`config.mk`:
```
export PLATFORM = asap7
export DESIGN_NAME = escape_sequence_decoder
export DESIGN_NICKNAME = d
export VERILOG_FILES = /design/src/rtl/escape_sequence_decoder_pkg.sv /design/src/rtl/escape_sequence_decoder.sv
export SDC_FILE = /design/constraint.sdc
export NUM_CORES = 1
export LEC_CHECK = 0
export ABC_CLOCK_PERIOD_IN_PS = 360
export BUFFER_PORTS_ARGS = -buffer_cell BUFx2_ASAP7_75t_R
export CELL_PAD_IN_SITES_DETAIL_PLACEMENT = 1
export CELL_PAD_IN_SITES_GLOBAL_PLACEMENT = 1
export CORE_MARGIN = 1
export CORE_UTILIZATION = 42
export CORNER = TC
export CTS_BUF_LIST = BUFx8_ASAP7_75t_R
export DETAILED_ROUTE_END_ITERATION = 7
export PLACE_DENSITY_LB_ADDON = 0.05
export RECOVER_POWER = 50
export SYNTH_ARGS = -nofsm -noshare
export SYNTH_HDL_FRONTEND = slang
export SYNTH_SLANG_ARGS = --single-unit
```
`constraint.sdc`:
```
# times in ps, capacitances in fF
create_clock -name clk -period 360 [get_ports clk]
set_clock_uncertainty 5 [all_clocks]
set_input_delay 54 -clock clk [delete_from_list [all_inputs] [get_ports clk]]
set_output_delay 54 -clock clk [all_outputs]
set_load 1 [all_outputs]
```
`src/rtl/escape_sequence_decoder_pkg.sv`:
```
// Package: escape_sequence_decoder_pkg
// Command types and the parameter record shared between the escape sequence
// decoder and every block that consumes its command stream.
package escape_sequence_decoder_pkg;

    // INPUT is encoded as zero, so a cleared command register reads as INPUT.
    typedef enum logic [2:0] {
        INPUT = 3'd0,
        HTS   = 3'd1,
        TBC   = 3'd2,
        CHT   = 3'd3,
        CBT   = 3'd4
    } CommandsType;

    // Pn1: numeric parameter (zero for INPUT).
    // Pchar: received character (zero for everything except INPUT).
    typedef struct packed {
        logic [7:0] Pn1;
        logic [7:0] Pchar;
    } Param_t;

endpackage

```
`src/rtl/escape_sequence_decoder.sv`:
```
// Module: escape_sequence_decoder
// Turns the received host byte stream into commands. Ground-state characters
// become INPUT commands. ESC / CSI sequences decode to HTS, TBC, CHT and CBT.
// Any other sequence is consumed without producing a command.
//
// Ports
//   clk           system clock
//   rst_n         synchronous reset, active low
//   dataValid     dataIn carries a byte this cycle (no backpressure)
//   dataIn        received character
//   commandReady  one-cycle strobe: commandType / param are valid
//   commandType   INPUT, HTS, TBC, CHT or CBT; holds until the next command
//   param         Pn1 numeric parameter, Pchar character; holds until the next command
//   parserIdle    high while the decoder is in the ground state
module escape_sequence_decoder
    import escape_sequence_decoder_pkg::*;
#(
    parameter logic [7:0] PARAM_MAX = 8'd255,
    parameter bit         C1_CSI    = 1'b1
) (
    input  logic        clk,
    input  logic        rst_n,
    input  logic        dataValid,
    input  logic [7:0]  dataIn,
    output logic        commandReady,
    output CommandsType commandType,
    output Param_t      param,
    output logic        parserIdle
);

    typedef enum logic [1:0] {
        S_GROUND,
        S_ESC,
        S_CSI_PARAM,
        S_CSI_IGNORE
    } state_t;

    state_t      state, state_n;
    logic [7:0]  acc, acc_n;
    logic        semi, semi_n;
    logic        ready_n;
    CommandsType type_n;
    Param_t      param_n;

    logic        is_exec;
    logic        is_print;
    logic        is_digit;
    logic        is_final;
    logic        is_inter;
    logic [11:0] acc_mul;
    logic [7:0]  acc_nz;

    // Byte classes used by several states.
    assign is_exec  = (dataIn == 8'h08) || (dataIn == 8'h09) ||
                      (dataIn == 8'h0A) || (dataIn == 8'h0D);
    assign is_print = (dataIn >= 8'h20) && (dataIn <= 8'h7E);
    assign is_digit = (dataIn >= 8'h30) && (dataIn <= 8'h39);
    assign is_final = (dataIn >= 8'h40) && (dataIn <= 8'h7E);
    assign is_inter = (dataIn >= 8'h20) && (dataIn <= 8'h3F);

    // Accumulator step at 12 bits: 255*10+9 still fits, so the saturation compare is exact.
    assign acc_mul = {4'b0, acc} * 12'd10 + {8'b0, dataIn[3:0]};
    // CHT / CBT treat an empty or zero parameter as one.
    assign acc_nz  = (acc == 8'd0) ? 8'd1 : acc;

    assign parserIdle = (state == S_GROUND);

    // NOTE: every variable this block writes gets its default first, so no path can
    // leave one unassigned and infer a latch.
    always_comb begin
        state_n = state;
        acc_n   = acc;
        semi_n  = semi;
        ready_n = 1'b0;
        type_n  = commandType;
        param_n = param;

        if (dataValid) begin
            if ((dataIn == 8'h18) || (dataIn == 8'h1A)) begin
                state_n = S_GROUND;
            end else if (dataIn == 8'h1B) begin
                state_n = S_ESC;
                acc_n   = 8'd0;
                semi_n  = 1'b0;
            end else if (dataIn == 8'h7F) begin
                // DEL is padding in every state.
            end else begin
                case (state)
                    S_GROUND: begin
                        if (is_print || is_exec) begin
                            ready_n = 1'b1;
                            type_n  = INPUT;
                            param_n = '{Pn1: 8'd0, Pchar: dataIn};
                        end else if (C1_CSI && (dataIn == 8'h9B)) begin
                            state_n = S_CSI_PARAM;
                            acc_n   = 8'd0;
                            semi_n  = 1'b0;
                        end
                    end

                    S_ESC: begin
                        if (dataIn == 8'h48) begin
                            ready_n = 1'b1;
                            type_n  = HTS;
                            param_n = '0;
                            state_n = S_GROUND;
                        end else if (dataIn == 8'h5B) begin
                            state_n = S_CSI_PARAM;
                            acc_n   = 8'd0;
                            semi_n  = 1'b0;
                        end else begin
                            state_n = S_GROUND;
                        end
                    end

                    S_CSI_PARAM: begin
                        if (is_digit) begin
                            // Only the first parameter is kept; digits after ';' are dropped.
                            if (!semi) begin
                                acc_n = (acc_mul > {4'b0, PARAM_MAX}) ? PARAM_MAX : acc_mul[7:0];
                            end
                        end else if (dataIn == 8'h3B) begin
                            semi_n = 1'b1;
                        end else if (is_exec) begin
                            ready_n = 1'b1;
                            type_n  = INPUT;
                            param_n = '{Pn1: 8'd0, Pchar: dataIn};
                        end else if (is_inter) begin
                            state_n = S_CSI_IGNORE;
                        end else if (is_final) begin
                            state_n = S_GROUND;
                            case (dataIn)
                                8'h67: begin
                                    ready_n = 1'b1;
                                    type_n  = TBC;
                                    param_n = '{Pn1: acc, Pchar: 8'd0};
                                end
                                8'h49: begin
                                    ready_n = 1'b1;
                                    type_n  = CHT;
                                    param_n = '{Pn1: acc_nz, Pchar: 8'd0};
                                end
                                8'h5A: begin
                                    ready_n = 1'b1;
                                    type_n  = CBT;
                                    param_n = '{Pn1: acc_nz, Pchar: 8'd0};
                                end
                                default: ;
                            endcase
                        end
                    end

                    S_CSI_IGNORE: begin
                        if (is_final) begin
                            state_n = S_GROUND;
                        end else if (is_exec) begin
                            ready_n = 1'b1;
                            type_n  = INPUT;
                            param_n = '{Pn1: 8'd0, Pchar: dataIn};
                        end
                    end

                    default: state_n = S_GROUND;
                endcase
            end
        end
    end

    // NOTE: sequential state uses non-blocking assignments so every register samples
    // the pre-edge values computed above, independent of statement order.
    always_ff @(posedge clk) begin
        if (!rst_n) begin
            state        <= S_GROUND;
            acc          <= 8'd0;
            semi         <= 1'b0;
            commandReady <= 1'b0;
            commandType  <= INPUT;
            param        <= '0;
        end else begin
            state        <= state_n;
            acc          <= acc_n;
            semi         <= semi_n;
            commandReady <= ready_n;
            commandType  <= type_n;
            param        <= param_n;
        end
    end

endmodule

```
# == Yosys cells after proc, flatten, opt, wreduce, memory -nomap -nowiden ==
# Cells that the tools add are included.
# Widths: inputs -> output; s select.
# totals
in_bits,11
rom_bits,0
latchBits,0
ram_bits,0
elab_cells,150
out_inout_bits,21
register_bits,31
n_memories,0
# classes
mux,66
bitwise,5
n_addsub,1
div,0
magnitude_cmp,7
multipliers,1
shifts,0
n_eq_ne,43
reduce_logical,20
# ops
op,count
$mux 16,9
$mux 8,10
$pmux 16 s4,1
$eq 8x7->1 const B,6
$eq 8x4->1 const B,4
$pmux 16 s2,1
$ne 3x3->1 const B,10
$mux 3,9
$reduce_and 13->1,2
$eq 8x5->1 const B,3
$mux 2,12
$pmux 8 s3,1
$ne 4x4->1 const B,5
$reduce_and 10->1,2
$mux 1,18
$ge 8x6->1 const B,2
$le 8x6->1 const B,2
$add 12x4->12,1
$gt 12x8->1 const B,1
$ne 2x2->1 const B,6
$pmux 3 s4,1
$mul 8x3->11 const B,1
$pmux 3 s3,1
$eq 8x6->1 const B,1
22 further kinds,34

# == Logic depth before layout (Yosys ltp) ==
# Gate-level depths: netlist of the first run.
# logic_depth
ltp_word,11
mapped_depth,11
mapped_depth_nobuf,9

# == Least setup slack after synthesis of the first run ==
# No wires, ideal clock.
# synth_timing
path_type,register to register
start,reg acc[1]
end,reg acc[0]
setup_ps,17.9
n_path_buf,2
stages_incl_launch_ff,10
required_ps,337.1
arrival_time_ps,344.2
period_less_slack_ps,367.1
slack_ps,-7.1
cell_sequence,DFFHQNx1 > BUFx2 > INVx1 > FAx1 > OR2x2 > OR4x1 > AND3x1 > BUFx2 > AOI21x1 > OA21x2
# synth_between
elab_chain_len,9
# synth_lines
item,line,source
"start, declared",escape_sequence_decoder.sv:39,"logic [7:0] acc, acc_n;"
"start signal, assigned",escape_sequence_decoder.sv:181,acc <= acc_n;
$mul 8x3->11,escape_sequence_decoder.sv:62,"assign acc_mul = {4'b0, acc} * 12'd10 + {8'b0, dataIn[3:0]};"
$add 12x4->12,escape_sequence_decoder.sv:62,
$gt 12x8->1,escape_sequence_decoder.sv:120,"acc_n = (acc_mul > {4'b0, PARAM_MAX}) ? PARAM_MAX : acc_mul[7:0];"
$mux 8,escape_sequence_decoder.sv:120,
$mux 8,escape_sequence_decoder.sv:119,if (!semi) begin
$mux 8,escape_sequence_decoder.sv:117,if (is_digit) begin
$pmux 8 s3,escape_sequence_decoder.sv:88,case (state)
$mux 8,escape_sequence_decoder.sv:85,end else if (dataIn == 8'h7F) begin
$mux 8,escape_sequence_decoder.sv:81,end else if (dataIn == 8'h1B) begin
# Every way passes these cells. The select of a mux whose other input is x is not followed.
# A chain may end at the register's enable or synchronous reset.

# == Final worst setup path of the first run ==
# layout_timing
start,reg acc[0]
end,reg acc[7]
# layout_between
elab_chain_len,9
# layout_lines
item,line
$mul 8x3->11 (*),escape_sequence_decoder.sv:62
$add 12x4->12 (*),escape_sequence_decoder.sv:62
$gt 12x8->1,escape_sequence_decoder.sv:120
$mux 8 (*),escape_sequence_decoder.sv:120
$mux 8 (*),escape_sequence_decoder.sv:119
$mux 8 (*),escape_sequence_decoder.sv:117
$pmux 8 s3 (*),escape_sequence_decoder.sv:88
$mux 8 (*),escape_sequence_decoder.sv:85
$mux 8 (*),escape_sequence_decoder.sv:81
# Every way passes the cells marked *; elsewhere a longest branch is shown, timed or not. The select of a mux whose other input is x is not followed.

==> results of run 1 <==
-- routing by layer --
layer  GRT usage, %  vias to the layer above  wire (um)  share of wire [%]
M2             20.1                     1496        359                 46
M4             2.03                       17         56                7.2
M6                0                        0          0                  0
M3             15.1                      119        347                 45
M7                0                        -          0                  0
M1                -                     1167          -                  -
M5             1.58                        0         13                1.7
-- registers in the layout, indices dropped and copies added, names as in the netlist --
signal        count
commandReady      1
state             2
commandType       3
acc               8
param            16
semi              1
-- final cells by class --
type	instances	area [um^2]
flip-flops and latches	31	9.04
clock buffers	6	1.05
clock inverters	2	0.131
repair buffers	70	5.69
fillers	636	39.2
well taps	66	1.92
inverters	45	2.01
multi-input cells	217	22.7
-- tightest hold or removal path, stage by stage --
cell and delay [ps]:
BUFx2 21, AND3x1 18, OA21x2 22
-- cells in the mapped netlist (all sizes together) --
| cell | n |
|---|---|
| OR5 | 4 |
| AO22 | 1 |
| NOR3 | 2 |
| AND5 | 2 |
| NOR2 | 32 |
| DFFHQN | 31 |
| OA21 | 32 |
| AOI211 | 6 |
| INV | 45 |
| NAND2 | 14 |
| NAND3 | 2 |
| AO21 | 19 |
| BUF | 21 |
| AO32 | 1 |
| OR3 | 9 |
| OA33 | 1 |
| AND4 | 5 |
| OR2 | 10 |
| OR4 | 5 |
| XNOR2 | 8 |
| XOR2 | 1 |
| MAJ | 2 |
| FA | 3 |
| AND2 | 9 |
| AOI21 | 10 |
| OAI21 | 2 |
| OA211 | 13 |
| AND3 | 24 |
-- cells by family (layout without fill, tap and decap cells) --
group	after synthesis	after routing	synth area share, %
XOR/XNOR	9	9	4.02
AO/OA/AOI/OAI	85	85	25.8
buffers and inverters	66	123	11.6
flip-flops	31	31	25.2
adder cells (fa/ha/maj)	5	5	2.43
AND/OR/NAND/NOR	118	118	31.0
-- power by group --
group / switching, uW / total (uW) / internal, uW
logic: 17.8 / 32.9 / 15.0
registers: 1.12 / 106 / 105
clock network: 40.6 / 98.8 / 58.2
-- stage by stage --
step	hold WS [ps]	utilization [%]	TNS (ps)	total power, uW
floorplan	51.4	-	0	134
global placement	54.8	50.6	0	142
CTS	51.4	52.0	0	239
finish	52.6	52.0	0	238
detailed placement	53.8	50.6	-1.58	142
global route	53.5	52.0	-0.498	244
-- what timing repair did --
item | CTS | global route
setup buffers | 0 | 1
setup endpoints to repair | 0 | 1
hold buffers | 0 | 0
-- how the worst max path moves through the flow --
stage | endpoint | cells past startpoint | slack [ps] | startpoint
2_1_floorplan | acc[0] | 9 | 4 | acc[2]
5_1_grt | acc[7] | 9 | -0.5 | acc[0]
4_1_cts | acc[7] | 9 | 9 | acc[0]
3_3_place_gp | param[8] | 10 | 3 | dataIn[1]
6_report | acc[7] | 9 | 12 | acc[0]
3_5_place_dp | param[15] | 10 | -0.7 | dataIn[1]
==> results.md, run 1 <==
* R2R setup slack at 12 ps
* Commonest non-fill, non-tap cell in the layout: INVx1
* Worst-Margin Slew at 109 ps
* Net Count, Synth at 328
* Register area share after synthesis at 25.2%
* CTS root buf: BUFx8
* Clock Latency Late Sink at 48 ps
* Slowest cell on crit path: DFFHQNx1
* CTS tree: built
* First-pass GRT wire length at 1.31 mm
* Status: finished, final reports clean
* # resized after CTS at 0
* Post-synth top area share at 25.2%
* H-tree Lvls at 2
* Post-DP Area at 41.3 um^2
* Routed wire length at 777 um
* Grt total ovfl at 0
* Max_cap viols at 0
* CTS Sinks at 31
* Hold path startpoint: dataIn[2]
* Starting DRT DRC Count at 97
* Ports at 32
* FF+latch count, synth at 31
* Fraction of layout instances using a drive strength above 1 at 42.9%
* Area Overhead vs Synth at 18.5%
* Pre-CTS setup slack at -0.675 ps
* Worst setup EP type: flip-flop
* Synthesized cell area at 35.9 um^2
* Reg-to-reg endpoint: acc[7]
* Drt drc at 0
* Yosys Warn Count at 1
* Cell taking the most area after synthesis: DFFHQNx1
* Routed len/inst at 1.78 um
* # setup viols final at 0
* Crit path kind: reg -> reg
* Number of global-route vias before repair at 2,828
* CP cell instances: NOR2x1 > FAx1 > XNOR2x2 > XNOR2x2 > NOR3x1 > AND3x1 > XNOR2x2 > XNOR2x2 > AOI211x1
* Vias at 2,799
* Hold depth at 3
* Worst vdd ir at 2080 uV
* Worst Hold End: param[2]
* Placer Congestion at 0.523
* Final instance area at 42.6 um^2
* Die width at 11.3 um
* Final Hold Fails at 0
* Largest net degree at the start of global routing at 31
* Dpl hpwl at 621 um
* Req. time, crit path at 389 ps
* Startpoint types: flip-flop
* CTS Buffer Depth at 2
* Headroom to the max-slew limit at 66.0%
* Antenna diodes at 0
* Fin nets at 384
* Port-buffer cells at 31
* Area of the core at 81.8 um^2
* GRT Util Overall at 7.98%
* CP dominant cell by count: XNOR2x2
* CP bufs+invs at 0
* Die ar. at 127 um^2
* Crit path max fanout at 5
* Reg2reg start: acc[0]
* Die H at 11.3 um
* CP delay by family, top: XOR/XNOR gates
* Starting Density at 43.9%
* Synth unique cells at 34
* Placed insts at 428
* Hold Path Class: in -> reg
* Arr. time, crit path at 377 ps
* Synth area leaders: DFFHQNx1 25%, OA21x2 9.1%, NOR2x1 7.8%
* Routed Antenna Nets at 0
* Worst setup margin at 11.8 ps
* Critical path's largest stage delay at 69 ps
* Power Density at 5580 mW/mm^2
* Leakage at 0.0443 uW
* Register-to-Register Path Depth at 9
* FP Rows at 33
* Slew Viols, Final at 0
* Fmax at 2870 MHz
* Most frequent cells in the layout: 42 x INVx1, 35 x BUFx3, 34 x BUFx2
* Syn Area/Cell at 0.114 um^2
* Finished Layout Cells at 437
* Vias per cell at 6.41
* Drt pass-1 iters at 3
* Tcrit/Tclk final at 96.7%
* CTS Buf Count at 5
* Crit path time final at 348 ps
* Worst-path clk slew at 14 ps
* Gate Count Post-Synth at 314
(Power assumes the default switching activity.)
==> run 2, diff against run 1 <==
ABC_CLOCK_PERIOD_IN_PS = 420   (was 360)
CORE_UTILIZATION = 45   (was 42)
GPL_TIMING_DRIVEN = 0   (was default)
clock period = 420 ps   (was 360 ps; I/O delays follow)
==> results.md, run 2 (same netlist as run 1, synthesis figures left out) <==
* CP cell instances: BUFx2 > INVx1 > FAx1 > OR2x2 > OR4x1 > AND3x1 > BUFx2 > AOI21x1 > OA21x2
* FF/Latch Area at 9.04 um^2 (unchanged)
* Area of the core at 77.0 um^2 (-5.9%)
* Clock Latency Late Sink at 47 ps (about the same)
* Power Density at 4930 mW/mm^2 (-12%)
* Antenna diodes at 0 (unchanged)
* CP dominant cell by count: BUFx2
* # resized after CTS at 0 (unchanged)
* Starting DRT DRC Count at 70 (-28%)
* Commonest non-fill, non-tap cell in the layout: INVx1
* Largest Register: param
* Worst-Margin Slew at 99.3 ps (-9.54 ps)
* Register-to-Register Path Depth at 9 (unchanged)
* Critical Path Sink: acc[3]
* CTS Buffer Depth at 2 (unchanged)
* Worst setup margin at 21.1 ps (+9.27 ps)
* Grt M4 use at 2.23% (+0.19 points)
* Worst vdd ir at 1480 uV (-29%)
* Ports at 32 (unchanged)
* Arr. time, crit path at 431 ps (+54 ps)
* Vias per cell at 6.74 (+5.2%)
* Routed Antenna Nets at 0 (unchanged)
* Drt drc at 0 (unchanged)
* Number of global-route vias before repair at 2,570 (-9.1%)
* RSZ-0062 raised after global routing: no
* CP bufs+invs at 3 (+3)
* Critical path's largest stage delay at 98 ps (+29 ps)
* Reg-to-reg endpoint: acc[3]
* Fraction of layout instances using a drive strength above 1 at 38.5% (-4.4 points)
* Final Hold Fails at 0 (unchanged)
* Placer Congestion at 0.517 (-1.1%)
* Final instance area at 40.9 um^2 (-4.0%)
* Status: finished, final reports clean
* Pre-CTS setup slack at 15.0 ps (+15.7 ps)
* Die H at 10.9 um (-2.8%)
* Area of the multi-input gates at 22.7 um^2 (unchanged)
* Max FFs per register at 16 (unchanged)
* Grt total ovfl at 0 (unchanged)
* M2 Use GR at 20.0% (-0.070 points)
* Crit path time final at 399 ps (+50.7 ps)
* GRT Util Overall at 7.76% (-0.21 points)
* Req. time, crit path at 452 ps (+63 ps)
* Worst setup EP type: flip-flop
* Crit path kind: reg -> reg
* Postcts setup bufs at 0 (unchanged)
* Startpoint types: flip-flop
* Critical path depth at 9 (unchanged)
* Die ar. at 120 um^2 (-5.5%)
* Hold Path Class: in -> reg
* CTS tree: built
* Routed wire length at 746 um (-4.0%)
* Most frequent cells in the layout: 44 x INVx1, 38 x BUFx2, 32 x NOR2x1, 32 x OA21x2, 31 x DFFHQNx1
* Largest net degree at the start of global routing at 11 (-65%)
* Dpl hpwl at 580 um (-6.6%)
* Vias at 2,777 (-0.79%)
* Crit path max fanout at 9 (+4)
* Hold Buf Count CTS at 0 (unchanged)
* CTS Sinks at 31 (unchanged)
* Area Overhead vs Synth at 13.8%
* Final Util at 53.1% (+1.1 points)
* Placed insts at 404 (-5.6%)
* Headroom to the max-slew limit at 69.0% (+3.0 points)
* Leakage at 0.0414 uW (-6.7%)
* Routed len/inst at 1.81 um (+1.8%)
* CTS root buf: BUFx8
* Finished Layout Cells at 412 (-5.7%)
* Reg2reg start: acc[1]
* Starting Density at 46.7% (+2.7 points)
* Post-DP Area at 39.7 um^2 (-4.0%)
* Slew Viols, Final at 0 (unchanged)
* CTS Buf Count at 5 (unchanged)
* Port-buffer cells at 26 (-16%)
* FP Rows at 32 (-3.0%)
* Hold path startpoint: rst_n
* R2R setup slack at 21 ps (+9 ps)
* Global-route M3 utilization at 13.9% (-1.2 points)
* # setup viols final at 0 (unchanged)
* Worst-path clk slew at 15 ps (about the same)
* Max_cap viols at 0 (unchanged)
* Drt pass-1 iters at 3 (unchanged)
* Slowest cell on crit path: FAx1
* Tcrit/Tclk final at 95.0% (-1.7 points)
* Die width at 10.9 um (-2.8%)
* H-tree Lvls at 2 (unchanged)
* Setup TNS at 0 ps (unchanged)
* First-pass GRT wire length at 1.22 mm (-6.6%)
* Fin nets at 361 (-6.0%)
* Fmax at 2510 MHz (-13%)
* CP delay by family, top: buffers and inverters
* Largest registers: param x16, acc x8, commandType x3
* Grt peak-use layer: M2
* Setup crit start: acc[1]
* Fill cell count at 606 (-4.7%)
==> run 2: power breakdown <==
group / switching [uW] / internal (uW)
Clock: 34.1 / 49.9
Sequential: 1.03 / 90.0
Combinational: 14.7 / 11.9
==> run 2: through the flow <==
stage / hold WS [ps] / total power [uW]
global placement: 54.4 / 120
detailed placement: 55.5 / 120
finish: 44.8 / 202
global route: 44.3 / 207
CTS: 44.7 / 203
floorplan: 51.4 / 114
==> run 2: how the worst min path moves through the flow <==
stage,cells after the start,slack [ps],endpoint
after floorplan,1,51,commandType[0]
after global placement,2,54,param[7]
after detailed placement,2,56,param[7]
after CTS,2,45,param[9]
after global routing,2,44,param[0]
final,2,45,param[0]
==> run 2: layout make-up <==
type | instances | share of cell area, %
Multi-Input combinational cell | 217 | 55.6
Sequential cell | 31 | 22.1
Buffer | 21 | 5.35
Inverter | 45 | 4.85
Timing Repair Buffer | 26 | 4.64
Tap cell | 64 | 4.56
Clock buffer | 6 | 2.57
Clock inverter | 2 | 0.321
==> run 2: per-layer routing <==
metal  vias to the layer above  wire, um  part of all wire, %
M2                        1526       352                   47
M7                           -         0                    0
M3                         113       328                   44
M6                           0         0                    0
M4                          17        52                  7.0
M1                        1121         -                    -
M5                           0        13                  1.7
==> run 3, diff against run 2 <==
CORE_MARGIN = 1.5   (was 1)
HOLD_SLACK_MARGIN = 10.0   (was default)
SKIP_CTS_REPAIR_TIMING = 1   (was default)
==> results.md, run 3 (same netlist as run 1, synthesis figures left out) <==
* Status: finished, final reports clean
* First-pass GRT wire length at 1.23 mm (+0.90%)
* Vias per cell at 6.65 (-1.3%)
* Grt total ovfl at 0 (unchanged)
* Antenna diodes at 0 (unchanged)
* Fin nets at 361 (unchanged)
* Final Hold Fails at 0 (unchanged)
* Placer Congestion at 0.536 (+3.5%)
* Internal at 151 uW (-0.57%)
* Worst-path clk slew at 14 ps (about the same)
* Worst vdd ir at 1680 uV (+13%)
* Commonest non-fill, non-tap cell in the layout: INVx1
* Slowest cell on crit path: FAx1
* M2 Use GR at 17.6% (-2.4 points)
* CTS root buf: BUFx8
* Critical path depth at 9 (unchanged)
* M2 WL at 346 um (-1.7%)
* Power Density at 4850 mW/mm^2 (-1.8%)
* Die H at 11.9 um (+9.1%)
* Max_cap viols at 0 (unchanged)
* M3 WL post-DR at 342 um (+4.3%)
* Dpl hpwl at 600 um (+3.4%)
* Crit path kind: reg -> reg
* Leakage at 0.0413 uW (-0.19%)
* Drt pass-1 iters at 3 (unchanged)
* Die ar. at 142 um^2 (+19%)
* CTS Buffer Depth at 2 (unchanged)
* CP cell instances: BUFx2 > INVx1 > FAx1 > OR2x2 > OR4x1 > AND3x1 > BUFx2 > AOI21x1 > OA21x2
* CP dominant cell by count: BUFx2
* FP Rows at 32 (unchanged)
* Global-route M3 utilization at 12.2% (-1.7 points)
* Tcrit/Tclk final at 95.2% (+0.21 points)
* Reg power frac at 46.1% (+1.0 points)
* Fmax at 2500 MHz (-0.22%)
* Largest Register: param
* Hold depth at 2 (unchanged)
* H-tree Lvls at 2 (unchanged)
* Largest registers: param x16, acc x8, commandType x3
* Req. time, crit path at 450 ps (-2 ps)
* Area of the core at 77.0 um^2 (unchanged)
* Starting DRT DRC Count at 58 (-17%)
* Grt M4 use at 1.69% (-0.54 points)
* Crit path max fanout at 9 (unchanged)
* Routed Antenna Nets at 0 (unchanged)
* Arr. time, crit path at 430 ps (about the same)
* CP delay by family, top: buffers and inverters
* Number of global-route vias before repair at 2,575 (+0.19%)
* Area Overhead vs Synth at 13.5%
* Starting Density at 46.7% (unchanged)
* Worst-Margin Slew at 101 ps (+1.42 ps)
* Grt peak-use layer: M2
* Combinational share of power at 13.5% (+0.3 points)
* Crit path time final at 400 ps (+0.864 ps)
* Critical path's largest stage delay at 99 ps (about the same)
* CP bufs+invs at 3 (unchanged)
* Switching power at 46.8 uW (-6.1%)
* Setup TNS at 0 ps (unchanged)
* Register-to-Register Path Depth at 9 (unchanged)
* CTS Sinks at 31 (unchanged)
* Routed len/inst at 1.86 um (+2.9%)
* Slew Viols, Final at 0 (unchanged)
* Net Sw Frac at 23.7% (-1.0 points)
* RSZ-0062 raised after global routing: no
* Worst setup EP type: flip-flop
* Clock Latency Late Sink at 47 ps (about the same)
* Overall power at 198 uW (-1.9%)
* Headroom to the max-slew limit at 68.5% (-0.44 points)
* GRT Util Overall at 6.74% (-1.0 points)
* Hold Path Class: in -> reg
* Routed wire length at 766 um (+2.7%)
* Fill cell count at 588 (-3.0%)
* Port-buffer cells at 26 (unchanged)
* Largest net degree at the start of global routing at 11 (unchanged)
* Startpoint types: flip-flop
* M4 WL post-DR at 63 um (+21%)
* CTS Buf Count at 5 (unchanged)
* Vias at 2,733 (-1.6%)
* Max FFs per register at 16 (unchanged)
* Ports at 32 (unchanged)
* Die width at 11.9 um (+9.1%)
* CTS tree: built
* Fraction of layout instances using a drive strength above 1 at 38.3% (-0.18 points)
* Clock Power Share at 40.5% (-1.1 points)
* Most frequent cells in the layout: 44 x INVx1, 38 x BUFx2, 32 x NOR2x1, 32 x OA21x2, 31 x DFFHQNx1
* Drt drc at 0 (unchanged)
* # setup viols final at 0 (unchanged)
## run 3: area by class of cell
class	instances	area, um^2	share of cell area (%)
buffer	21	2.19	5.36
timing repair buffer	26	1.90	4.64
clock buffer	6	1.05	2.57
clock inverter	1	0.0583	0.143
inverter	45	1.98	4.86
sequential	31	9.04	22.2
tap	64	1.87	4.57
multi-input combinational	217	22.7	55.7
## run 3: per-layer routing
| layer | up-vias | part of all wire [%] |
|---|---|---|
| M4 | 18 | 8.2 |
| M6 | 0 | 0 |
| M1 | 1120 | - |
| M7 | - | 0 |
| M5 | 0 | 1.7 |
| M2 | 1484 | 45 |
| M3 | 111 | 45 |
## run 3: worst reg2reg max path: stages, from the launching register on
cell and delay, ps:
DFFHQNx1 47, BUFx2 35, INVx1 40, FAx1 100, OR2x2 41, OR4x1 33
AND3x1 17, BUFx2 30, AOI21x1 16, OA21x2 24
## run 3: through the flow
| stage | setup slack (ps) | hold WS, ps | cells | area (um^2) | util (%) |
|---|---|---|---|---|---|
| floorplan | 52.9 | 51.4 | 314 | 35.9 | - |
| global placement | 16.5 | 54.4 | 404 | 39.7 | 51.6 |
| detailed placement | 15.5 | 55.5 | 404 | 39.7 | 51.6 |
| CTS | 20.1 | 45.5 | 411 | 40.8 | 53.0 |
| global route | 7.42 | 45.4 | 411 | 40.8 | 53.0 |
| finish | 20.2 | 46.0 | 411 | 40.8 | 53.0 |
## run 3: power by group through the flow
stage	Sequential [uW]	Clock (uW)	Combinational [uW]
3_3_place_gp	93.7	0	26.7
5_1_grt	91.1	83.8	28.1
2_1_floorplan	93.6	0	20.9
4_1_cts	91.1	80.9	26.8
6_report	91.1	80.0	26.6
3_5_place_dp	93.7	0	26.8
## run 3: worst paths after layout
path             from        endpoint  slack (ps)
max            acc[1]          acc[0]          20
min             rst_n  commandType[2]          46
max reg2reg    acc[1]          acc[0]          20
min reg2reg  param[7]        param[7]          55
